===== config.mk =====
export PLATFORM = ihp-sg13g2
export DESIGN_NAME = scanline_fetch_ctrl
export DESIGN_NICKNAME = d
export VERILOG_FILES = /design/src/rtl/hpp_video_pkg.sv /design/src/rtl/scanline_fetch_ctrl.sv
export SDC_FILE = /design/constraint.sdc
export NUM_CORES = 1
export LEC_CHECK = 0
export BUFFER_PORTS_ARGS = -buffer_cell sg13g2_buf_1
export CORE_ASPECT_RATIO = 0.75
export CORE_MARGIN = 22
export CORE_UTILIZATION = 25
export DETAILED_ROUTE_END_ITERATION = 10
export PLACE_DENSITY = 0.46
export SLEW_MARGIN = 25
export SYNTH_ARGS = -nofsm -noshare
export SYNTH_HDL_FRONTEND = slang
export SYNTH_SLANG_ARGS = --single-unit

===== constraint.sdc =====
create_clock -name clk -period 2.5 [get_ports clk]
set_clock_uncertainty 0.15 [all_clocks]
set_input_delay 0.5 -clock clk [delete_from_list [all_inputs] [get_ports clk]]
set_output_delay 0.5 -clock clk [all_outputs]
set_load 0.1 [all_outputs]

===== src/rtl/hpp_video_pkg.sv =====
// Shared video timing constants and VRAM types for the scanline fetch path.
package hpp_video_pkg;

  localparam int unsigned H_VISIBLE    = 640;
  localparam int unsigned V_VISIBLE    = 480;
  localparam int unsigned H_TOTAL      = 800;
  localparam int unsigned LINES_TOTAL  = 525;
  localparam int unsigned PIX_PER_WORD = 2;
  localparam int unsigned ADDR_W       = 17;
  localparam int unsigned DATA_W       = 16;
  localparam int unsigned WPL          = H_VISIBLE / PIX_PER_WORD;
  localparam int unsigned LINE_W       = 10;
  localparam int unsigned WORD_W       = 9;
  localparam int unsigned LB_ADDR_W    = WORD_W + 1;

  typedef enum logic [1:0] {IDLE, FETCH, DRAIN} fetch_state_t;

  typedef logic [ADDR_W-1:0] vram_addr_t;
  typedef logic [DATA_W-1:0] vram_data_t;

  // One VRAM port command as driven onto the memory interface.
  typedef struct packed {
    logic       req;
    logic       we;
    vram_addr_t addr;
    vram_data_t wdata;
  } vram_cmd_t;

endpackage


===== src/rtl/scanline_fetch_ctrl.sv =====
// Scanline fetch controller: fills the ping-pong line buffer one line ahead
// of the display and arbitrates VRAM between fetch (priority) and host writes.
// Optional macro HPP_VBLANK_IRQ_EN enables the vblank interrupt.
module scanline_fetch_ctrl
  import hpp_video_pkg::*;
(
  input  logic                 clk,
  input  logic                 reset_n,
  input  logic [LINE_W-1:0]    vga_line,
  input  logic [LINE_W-1:0]    vga_pixel,
  input  vram_addr_t           fb_base,
  input  logic                 host_valid,
  output logic                 host_ready,
  input  vram_addr_t           host_addr,
  input  vram_data_t           host_wdata,
  output logic                 vram_req,
  output logic                 vram_we,
  output vram_addr_t           vram_addr,
  output vram_data_t           vram_wdata,
  input  vram_data_t           vram_rdata,
  output logic                 lb_we,
  output logic [LB_ADDR_W-1:0] lb_addr,
  output vram_data_t           lb_wdata,
  output logic                 underrun,
  output logic                 vblank_irq,
  input  logic                 irq_ack
);

  fetch_state_t          r_state,    w_state_nxt;
  logic [WORD_W-1:0]     r_word,     w_word_nxt;
  vram_addr_t            r_line_ptr, w_line_ptr_nxt;
  logic                  r_bank,     w_bank_nxt;
  logic                  r_lb_we,    w_lb_we_nxt;
  logic [LB_ADDR_W-1:0]  r_lb_addr,  w_lb_addr_nxt;
  logic                  r_underrun, w_underrun_nxt;

  logic                  w_trig;
  logic                  w_fetch_ok;
  logic [LINE_W-1:0]     w_tgt;
  logic                  w_issue;
  logic                  w_host_go;
  vram_cmd_t             w_cmd;

  // Line start detection and target line (wraps from the last line to 0).
  assign w_trig     = (vga_pixel == '0) && (vga_line < LINE_W'(LINES_TOTAL));
  assign w_tgt      = (vga_line == LINE_W'(LINES_TOTAL - 1)) ? '0 : vga_line + LINE_W'(1);
  assign w_fetch_ok = w_trig && (w_tgt < LINE_W'(V_VISIBLE));
  // A trigger cycle never issues a read: the running fetch is abandoned.
  assign w_issue    = (r_state == FETCH) && !w_trig;

  // State, pointer and line-buffer write registers.
  always_ff @(posedge clk or negedge reset_n) begin
    if (!reset_n) begin
      r_state    <= IDLE;
      r_word     <= '0;
      r_line_ptr <= '0;
      r_bank     <= 1'b0;
      r_lb_we    <= 1'b0;
      r_lb_addr  <= '0;
      r_underrun <= 1'b0;
    end else begin
      r_state    <= w_state_nxt;
      r_word     <= w_word_nxt;
      r_line_ptr <= w_line_ptr_nxt;
      r_bank     <= w_bank_nxt;
      r_lb_we    <= w_lb_we_nxt;
      r_lb_addr  <= w_lb_addr_nxt;
      r_underrun <= w_underrun_nxt;
    end
  end

  // Next-state: a trigger always restarts scheduling; otherwise walk the line.
  always_comb begin
    w_state_nxt    = r_state;
    w_word_nxt     = r_word;
    w_line_ptr_nxt = r_line_ptr;
    w_bank_nxt     = r_bank;
    w_lb_we_nxt    = 1'b0;
    w_lb_addr_nxt  = r_lb_addr;
    w_underrun_nxt = r_underrun;
    if (w_trig) begin
      if (r_state != IDLE) begin
        w_underrun_nxt = 1'b1;
      end
      w_state_nxt = IDLE;
      if (w_fetch_ok) begin
        w_state_nxt    = FETCH;
        w_word_nxt     = '0;
        w_bank_nxt     = w_tgt[0];
        w_line_ptr_nxt = (w_tgt == '0) ? fb_base : r_line_ptr + ADDR_W'(WPL);
      end
    end else begin
      case (r_state)
        FETCH: begin
          w_lb_we_nxt   = 1'b1;
          w_lb_addr_nxt = {r_bank, r_word};
          if (r_word == WORD_W'(WPL - 1)) begin
            w_state_nxt = DRAIN;
          end else begin
            w_word_nxt = r_word + WORD_W'(1);
          end
        end
        DRAIN:   w_state_nxt = IDLE;
        default: w_state_nxt = r_state;
      endcase
    end
  end

  // VRAM port mux: fetch owns the port for the whole FETCH state.
  always_comb begin
    host_ready  = (r_state != FETCH);
    w_host_go   = host_valid && host_ready;
    w_cmd.req   = w_issue || w_host_go;
    w_cmd.we    = w_host_go;
    w_cmd.addr  = w_issue ? r_line_ptr + ADDR_W'(r_word) : host_addr;
    w_cmd.wdata = host_wdata;
  end

  assign vram_req   = w_cmd.req;
  assign vram_we    = w_cmd.we;
  assign vram_addr  = w_cmd.addr;
  assign vram_wdata = w_cmd.wdata;

  // Read data arrives the cycle after issue, aligned with the registered strobe.
  assign lb_we    = r_lb_we;
  assign lb_addr  = r_lb_addr;
  assign lb_wdata = vram_rdata;
  assign underrun = r_underrun;

`ifdef HPP_VBLANK_IRQ_EN
  logic r_vblank_irq;

  // Vblank interrupt: set at first blank line start, set beats ack.
  always_ff @(posedge clk or negedge reset_n) begin
    if (!reset_n) begin
      r_vblank_irq <= 1'b0;
    end else if ((vga_line == LINE_W'(V_VISIBLE)) && (vga_pixel == '0)) begin
      r_vblank_irq <= 1'b1;
    end else if (irq_ack) begin
      r_vblank_irq <= 1'b0;
    end
  end

  assign vblank_irq = r_vblank_irq;
`else
  logic w_unused_irq_ack;
  assign w_unused_irq_ack = irq_ack;
  assign vblank_irq       = 1'b0;
`endif

endmodule


==> key figures, run 1 <==
Setup path
  – Crit start category: input pin
  – Cell mode on critical path: nand3_1
  – Worst Setup End Kind: primary output
  – Critical path arrival: 1690 ps
  – Critical R2R Launch: r_word[0]
  – Reg-to-reg endpoint: r_word[7]
  – FF-to-FF setup slack: 740 ps
  – CP peak stage delay: 210 ps
  – CP Max Fanout: 5
  – Crit path cell chain: buf_1 > or4_1 > nor4_2 > a21o_1 > buf_2 > inv_8 > nand3_1 > or2_1 > nand3_1 > buf_8
  – Worst endpoint required time: 1850 ps
  – Critical Path Source: vga_pixel[2]
  – Crit path to: vram_addr[6]
  – Critical-path top delay cell: or4_1
  – Cell depth of the worst flop-to-flop path: 9
  – Crit Path Class: input pin to primary output

Pwr
  – Total Power: 0.00176 W
  – Peak VDD IR: 2520 uV
  – PD cells: 275 mW/mm^2
  – Leakage power: 946 nW

Synth
  – Post-synthesis sequential area ratio: 0.375
  – Mapped Cells: 382
  – Avg Inst Size Synth: 14.0 sq um
  – Post-Syn Area: 0.00535 sq mm
  – Net count after synthesis: 472
  – Synth unique cells: 31
  – Synthesis Warnings: 1
  – Synth Register Bits: 41

Routing
  – DR pass1 iterations: 4
  – Metal3 WL: 6.74 mm
  – Drt initial violations: 99
  – Routed length on Metal2: 6.62 mm
  – DR WL Metal4: 111 microns
  – Vias/cell: 5.95
  – DR DRC count: 0
  – DR vias: 2798
  – Post-route antenna net violation count: 0
  – Total Routed Length: 13.5 mm
  – Drt wl/cell: 28.7 microns

Clocking
  – H-tree depth: 3
  – CTS tree: done
  – Worst-Skew Late Latency: 170 ps
  – Hold_buf cts: 0
  – Clock buffer depth: 2
  – Clock tree root driver cell: buf_8
  – Num CTS Buffers: 9
  – Sink Count: 41
  – Worst-path clk slew: 30 ps

Floorplan
  – Die area: 0.0363 sq mm
  – Tapcells: 0
  – I/O pins: 155
  – DIE WIDTH: 213 microns
  – Core ar.: 0.0210 sq mm
  – Row count: 33
  – DIE HEIGHT: 171 microns
  – Initial core utilization: 0.255

Timing
  – Final Max Tran Viols: 0
  – Max-fanout violation count: 0
  – Total negative slack: 0 ps
  – Tightest Pin Transition: 442 ps
  – Slew headroom: 0.824
  – RSZ-0062 raised after global routing: no
  – Final worst slack: 160 ps
  – Hold slack: 129 ps
  – Final Hold Vio Count: 0
  – Tcrit/Tclk final: 0.936
  – Final setup viols: 0
  – Min Tclk post-route: 2340 ps
  – Fmax: 427 MHz

GRT
  – Vias in the first global route: 2998
  – Initial antenna violation count: 0
  – GRT Total Usage: 0.0501
  – First-pass GRT wire length: 20.4 mm
  – Gr ovfl total: 0
  – Largest net degree at the start of global routing: 9

Placement
  – Port Buffer Count: 88
  – Hpwl dp: 11.3 mm
  – Gp weighted congestion: 0.542
  – Post-Place Setup Slack: 53.2 ps

Outcome
  – Status: finished, final reports clean

Hold path
  – HP Start: lb_addr[3]
  – Hold WC Path Type: register to register

Layout
  – Final Net Count: 555
  – Fin util: 0.304
  – Layout area overhead: 19.4%
  – Share of cells above drive strength 1: 0.0872
  – # diodes: 0
  – Commonest non-fill, non-tap cell in the layout: buf_1
  – Most frequent cells in the layout: buf_1, o21ai_1, nand2_1, dfrbpq_1, buf_8

Job
  – Max Cap Viol: 0
critical path: cells and delay by family:
kind / cells / cell delay [ps]
AOI/OAI and AO/OA: 1 / 190
and+or+nand+nor: 5 / 620
buffers and inverters: 4 / 370
worst min path at each step:
| stage | depth (start not counted) | slack [ps] | end |
|---|---|---|---|
| floorplan | 2 | 110 | r_bank |
| CTS | 2 | 130 | lb_addr[3] |
| finish | 2 | 130 | lb_addr[3] |
| detailed placement | 2 | 130 | lb_addr[3] |
| global route | 2 | 140 | lb_addr[3] |
| global placement | 2 | 120 | lb_addr[4] |
through the flow:
step,std cells,area [sq um]
6_report,470,6390
5_1_grt,470,6390
4_1_cts,468,6370
3_5_place_dp,452,6120
3_3_place_gp,452,6120
2_1_floorplan,382,5430
sequential cells by signal, summed over array words and instances (netlist names):
name	cells
lb_addr	10
lb_we	1
r_line_ptr	17
r_bank	1
r_state	2
r_word	9
underrun	1
what timing repair did:
action	in CTS	in global routing
endpoints found under the hold margin	0	0
setup endpoints to repair	0	11
gates resized for setup	0	3
setup buffers	0	2
power breakdown:
part	internal, W	switching [W]
Clock	0.000273	0.000186
Sequential	0.000934	0.0000246
Combinational	0.0000942	0.000247
Total	0.00130	0.000457
kinds of logic after synthesis:
group / share of synthesized area
simple gates: 0.204
mux: 0.0475
flops: 0.375
buf+inv: 0.103
compound gates: 0.190
xor+xnor: 0.0787
other cells: 0.00136
Yosys cell counts (all sizes together):
library cell | count | area, sq um
a21oi | 27 | 245
dfrbpq | 41 | 2010
nor2b | 2 | 18.1
and2 | 9 | 81.6
nor4 | 8 | 98.0
xnor2 | 19 | 276
nand4 | 4 | 43.5
a22oi | 3 | 32.5
nor3 | 7 | 63.5
nand2b | 3 | 27.2
and3 | 5 | 63.5
xor2 | 10 | 145
a21o | 8 | 102
a221oi | 4 | 58.1
mux2 | 14 | 254
nor2 | 14 | 102
tielo | 1 | 7.26
or4 | 3 | 43.5
nand2 | 49 | 363
nand3 | 13 | 118
o21ai | 64 | 581
or2 | 5 | 45.4
buf | 54 | 474
inv | 13 | 76.2
or3 | 2 | 25.4
layer usage:
| layer | share of wire | track usage |
|---|---|---|
| Metal5 | 0.00015 | 0 |
| Metal3 | 0.50 | 0.0901 |
| Metal4 | 0.0082 | 0.000624 |
| Metal2 | 0.49 | 0.112 |
final cells by class:
cell class | count | area [sq um]
Clock buffer | 9 | 212
Clock inverter | 7 | 38.1
Timing Repair Buffer | 126 | 1230
Inverter | 13 | 83.5
Sequential cell | 41 | 2010
Multi-Input combinational cell | 273 | 2810
Tie cell | 1 | 7.26
Fill cell | 1429 | 14600
Power figures use the tool's default switching activity.
==> inputs of run 2 (changes only) <==
--- a/config.mk
+++ b/config.mk
@@ -8,9 +8,9 @@
 export BUFFER_PORTS_ARGS = -buffer_cell sg13g2_buf_1
 export CORE_ASPECT_RATIO = 0.75
 export CORE_MARGIN = 22
-export CORE_UTILIZATION = 25
+export CORE_UTILIZATION = 49
 export DETAILED_ROUTE_END_ITERATION = 10
-export PLACE_DENSITY = 0.46
+export PLACE_DENSITY = 0.81
 export SLEW_MARGIN = 25
 export SYNTH_ARGS = -nofsm -noshare
 export SYNTH_HDL_FRONTEND = slang
==> run 2 against run 1 <==
  * Core utilization up 30 points
  * Global-route usage grew 2.5 points
  * First-iteration DRC count up 40%
==> key figures, run 2 (synthesis gave the netlist of run 1 again) <==
Floorplan
  – I/O pins: 155
  – DIE HEIGHT: 134 microns
  – Tapcells: 0
  – Die area: 0.0221 sq mm
  – DIE WIDTH: 165 microns
  – Row count: 23
  – Core ar.: 0.0105 sq mm
  – Initial core utilization: 0.511

Layout
  – Area of the multi-input gates: 0.00281 sq mm
  – Final Net Count: 550
  – Layout Cells excl Fill: 465
  – Storage element area: 0.00201 sq mm
  – Commonest non-fill, non-tap cell in the layout: buf_1
  – Largest reg by FF count: r_line_ptr
  – Max reg flops: 17
  – Most frequent cells in the layout: buf_1, o21ai_1, nand2_1, dfrbpq_1, a21oi_1
  – # diodes: 0
  – Share of cells above drive strength 1: 0.0903
  – Layout area overhead: 17.6%
  – Fillers: 585
  – Fin util: 0.601

Pwr
  – Net Switching: 0.000432 W
  – Int Power: 0.00117 W
  – Peak VDD IR: 3480 uV
  – Sequential share of power: 0.599
  – Power share of the clock group: 0.187
  – PD cells: 254 mW/mm^2
  – Leakage power: 295 nW
  – Switching Fraction: 0.270
  – Comb power frac: 0.214

Clocking
  – CTS tree: done
  – Num CTS Buffers: 9
  – Clock buffer depth: 2
  – Sink Count: 41
  – Clock tree root driver cell: buf_4
  – Worst-Skew Late Latency: 240 ps
  – Hold_buf cts: 0
  – H-tree depth: 3
  – Worst-path clk slew: 40 ps

Timing
  – Total negative slack: 0 ps
  – Fmax: 421 MHz
  – Max-fanout violation count: 0
  – Tightest Pin Transition: 435 ps
  – RSZ-0062 raised after global routing: no
  – Slew headroom: 0.826
  – Final Hold Vio Count: 0
  – Final setup viols: 0
  – Final Max Tran Viols: 0
  – Hold slack: 133 ps
  – Min Tclk post-route: 2380 ps
  – Tcrit/Tclk final: 0.951

Routing
  – DR pass1 iterations: 4
  – Post-route antenna net violation count: 0
  – Drt wl/cell: 25.9 microns
  – Metal3 WL: 5.62 mm
  – DR vias: 2819
  – Routed length on Metal2: 6.04 mm
  – Drt initial violations: 139
  – DR DRC count: 0
  – Total Routed Length: 12.0 mm
  – Vias/cell: 6.06
  – DR WL Metal4: 381 microns

Setup path
  – Crit Path Class: register to primary output
  – CP Max Fanout: 8
  – FF-to-FF setup slack: 530 ps
  – Worst Setup End Kind: primary output
  – Worst endpoint required time: 1850 ps
  – Crit start category: register
  – Critical path arrival: 1730 ps

Hold path
  – Hold WC Path Type: register to register

Placement
  – Hpwl dp: 9.75 mm
  – Gp weighted congestion: 0.545
  – Inst Count DP: 449
  – Port Buffer Count: 88

GRT
  – Largest net degree at the start of global routing: 9
  – GRT Total Usage: 0.0748
  – Gr ovfl total: 0
  – Initial antenna violation count: 0
  – First-pass GRT wire length: 18.7 mm
  – Vias in the first global route: 2882

Job
  – Max Cap Viol: 0

Outcome
  – Status: finished, final reports clean
run 2: path summary, 6_finish.rpt:
| check | start | to | cells past startpoint |
|---|---|---|---|
| hold / removal | lb_addr[1] | lb_addr[1] | 2 |
| hold reg to reg | lb_addr[1] | lb_addr[1] | 2 |
| min in group asynchronous | reset_n | r_line_ptr[1] | 1 |
| max in group asynchronous | reset_n | r_bank | 3 |
| setup / recovery | r_word[0] | vram_addr[14] | 9 |
| setup reg to reg | r_word[0] | r_word[7] | 8 |
run 2: worst max-delay path, stage by stage, from the launching register on:
cell and delay (ps):
dfrbpq_1 240, a21o_1 140, a21o_1 150, o21ai_1 100, a221oi_1 150, buf_2 160, o21ai_1 100, xor2_1 130
o21ai_1 160, buf_8 150
run 2: power by group through the flow:
stage	registers, W	clock network [W]	logic, W
final	0.000957	0.000299	0.000341
after global routing	0.000959	0.000333	0.000361
after CTS	0.000957	0.000308	0.000343
after detailed placement	0.000967	0	0.000342
after global placement	0.000967	0	0.000335
after floorplan	0.00105	0	0.000257
run 2: metrics by stage:
| step | total power, W | area (sq um) | setup WS [ps] |
|---|---|---|---|
| global route | 0.00165 | 6290 | 12.9 |
| global placement | 0.00130 | 6120 | 126 |
| detailed placement | 0.00131 | 6120 | 99.2 |
| floorplan | 0.00131 | 5430 | -30.3 |
| CTS | 0.00161 | 6290 | 62.9 |
| finish | 0.00160 | 6290 | 123 |
run 2: layout make-up:
type,count,share of cell area
Timing Repair Buffer,121,0.193
Multi-Input combinational cell,273,0.446
Clock buffer,9,0.0208
Clock inverter,7,0.00605
Tie cell,1,0.00115
Inverter,13,0.0133
Sequential cell,41,0.319
run 2: layer usage:
layer / share of wire / global-route usage / vias to the layer above
Metal5: 0 / 0 / -
Metal4: 0.032 / 0.00314 / 0
Metal3: 0.47 / 0.125 / 86
Metal2: 0.50 / 0.178 / 1258
Metal1: - / - / 1475
run 2: timing repair:
action                     4_1_cts  5_1_grt
setup buffers                    0        0
setup endpoints to repair        0       12
gates resized for setup          0        2
==> inputs of run 3 (changes only) <==
--- a/config.mk
+++ b/config.mk
@@ -7,10 +7,11 @@
 export LEC_CHECK = 0
 export BUFFER_PORTS_ARGS = -buffer_cell sg13g2_buf_1
 export CORE_ASPECT_RATIO = 0.75
-export CORE_MARGIN = 22
+export CORE_MARGIN = 20
 export CORE_UTILIZATION = 49
 export DETAILED_ROUTE_END_ITERATION = 10
 export PLACE_DENSITY = 0.81
+export RECOVER_POWER = 25
 export SLEW_MARGIN = 25
 export SYNTH_ARGS = -nofsm -noshare
 export SYNTH_HDL_FRONTEND = slang
==> constraint.sdc (replaced) <==
create_clock -name clk -period 2.5 [get_ports clk]
set_clock_uncertainty 0.15 [all_clocks]
set_input_delay 0 -clock clk [delete_from_list [all_inputs] [get_ports clk]]
set_output_delay 0 -clock clk [all_outputs]
set_load 0.1 [all_outputs]
==> run 3 against run 2 <==
  * Hold slack worse by 83 ps
  * Setup slack better by 190 ps
  * Sequential power down 0.5%
  * Wire length up 15%
  * Clock power up 2%
  * Cell count up 11%
  * Non-clock buffer count up 49
  * Die area down 5.3%
  * Global-route usage up 1.4 points
  * Critical endpoint is now vram_addr[11]
==> key figures, run 3 (synthesis gave the netlist of run 1 again) <==
Routing
  – Vias/cell: 6.07
  – Total Routed Length: 13.9 mm
  – DR vias: 3119
  – DR pass1 iterations: 4
  – Top layer in use: Metal4
  – Routed length on Metal2: 7.24 mm
  – DR WL Metal4: 371 microns
  – Metal3 WL: 6.25 mm
  – Drt initial violations: 163
  – Drt wl/cell: 27.0 microns
  – Post-route antenna net violation count: 0
  – DR DRC count: 0

Setup path
  – Cell depth of the worst flop-to-flop path: 8
  – CP delay by family, top: compound AO/OA/AOI/OAI gates
  – CP peak stage delay: 250 ps
  – CP Max Fanout: 8
  – Crit start category: register
  – Worst Setup End Kind: primary output
  – Cell mode on critical path: o21ai_1
  – Critical path arrival: 2030 ps
  – Stages on worst setup path: 10
  – Critical-path top delay cell: buf_2
  – Worst endpoint required time: 2350 ps
  – Crit Path Class: register to primary output
  – FF-to-FF setup slack: 530 ps
  – Crit path cell chain: buf_1 > a21o_1 > a21o_1 > o21ai_1 > a221oi_1 > buf_1 > o21ai_1 > xor2_1 > o21ai_1 > buf_2
  – Critical path buffers and inverters: 3

Clocking
  – Post-CTS sizing: 0
  – Sink Count: 41
  – CTS tree: done
  – Worst-path clk slew: 50 ps
  – Clock buffer depth: 2
  – Worst-Skew Late Latency: 240 ps
  – Num CTS Buffers: 9
  – H-tree depth: 3
  – Clock tree root driver cell: buf_4

Layout
  – Share of cells above drive strength 1: 0.0447
  – Area of the multi-input gates: 0.00279 sq mm
  – Final Net Count: 599
  – Fillers: 529
  – Storage element area: 0.00201 sq mm
  – Largest reg by FF count: r_line_ptr
  – Most frequent cells in the layout: buf_1, o21ai_1, dlygate4sd3_1, nand2_1, dfrbpq_1
  – Layout area overhead: 26.9%
  – # diodes: 0
  – Layout Cells excl Fill: 514
  – Commonest non-fill, non-tap cell in the layout: buf_1
  – Max reg flops: 17

Floorplan
  – Initial core utilization: 0.511
  – Core ar.: 0.0105 sq mm
  – DIE HEIGHT: 130 microns
  – Die area: 0.0210 sq mm
  – Tapcells: 0
  – Row count: 23
  – I/O pins: 155
  – DIE WIDTH: 161 microns

GRT
  – GRT Total Usage: 0.0884
  – Vias in the first global route: 3103
  – Largest net degree at the start of global routing: 9
  – Initial antenna violation count: 0
  – First-pass GRT wire length: 21.2 mm
  – Gr ovfl total: 0

Pwr
  – PD cells: 253 mW/mm^2
  – Peak VDD IR: 3010 uV
  – Total Power: 0.00172 W
  – Leakage power: 276 nW

Timing
  – Tcrit/Tclk final: 0.873
  – Final Max Tran Viols: 0
  – Total negative slack: 0 ps
  – Hold slack: 49.9 ps
  – Slew headroom: 0.819
  – Tightest Pin Transition: 455 ps
  – Fmax: 458 MHz
  – Min Tclk post-route: 2180 ps
  – Final Hold Vio Count: 0
  – RSZ-0062 raised after global routing: no
  – Max-fanout violation count: 0
  – Final setup viols: 0

Hold path
  – Hold WC Path Type: input pin to register
  – Hold Path Cell Cnt: 4

Job
  – Max Cap Viol: 0

Placement
  – Hpwl dp: 9.35 mm
  – Gp weighted congestion: 0.564
  – Port Buffer Count: 88
  – Inst Count DP: 445

Outcome
  – Status: finished, final reports clean
## run 3: per-stage QoR
step,setup WS (ps),util,instance area [sq um]
2_1_floorplan,369,-,5350
3_3_place_gp,665,0.549,5760
3_5_place_dp,615,0.549,5760
4_1_cts,355,0.648,6790
5_1_grt,189,0.648,6790
6_report,318,0.648,6790
## run 3: what timing repair did
item,CTS,global route
endpoints found under the setup margin,0,0
endpoints found under the hold margin,57,0
setup buffers,0,0
hold buffers,53,0
## run 3: report_power, final
part,switching (W),internal [W]
clock,0.000163,0.000141
sequential,0.0000211,0.000930
combinational,0.000347,0.000116
total,0.000531,0.00119
## run 3: worst paths after layout
check,start,to
max in group asynchronous,reset_n,lb_addr[6]
worst max-delay path,r_word[0],vram_addr[11]
worst max register to register,r_word[0],r_word[7]
worst min-delay path,vga_pixel[5],lb_we
worst min register to register,underrun,underrun
min in group asynchronous,reset_n,r_line_ptr[4]
## run 3: worst register-to-register path: cells and delay by family (launching register included)
family          cells  stage delay [ps]
simple gates        5             1040
compound gates      1              110
buf+inv             1              170
flops               1              180
mux                 1              200
## run 3: layout make-up
cell class / instances / area share
Sequential cell: 41 / 0.296
Clock inverter: 7 / 0.00561
Inverter: 13 / 0.0112
Multi-Input combinational cell: 273 / 0.410
Timing Repair Buffer: 170 / 0.257
Tie cell: 1 / 0.00107
Clock buffer: 9 / 0.0192
## run 3: metal layers
metal   GRT usage  vias up
Metal5          0        -
Metal1          -     1574
Metal2      0.221     1460
Metal3      0.141       85
Metal4   0.000430        0
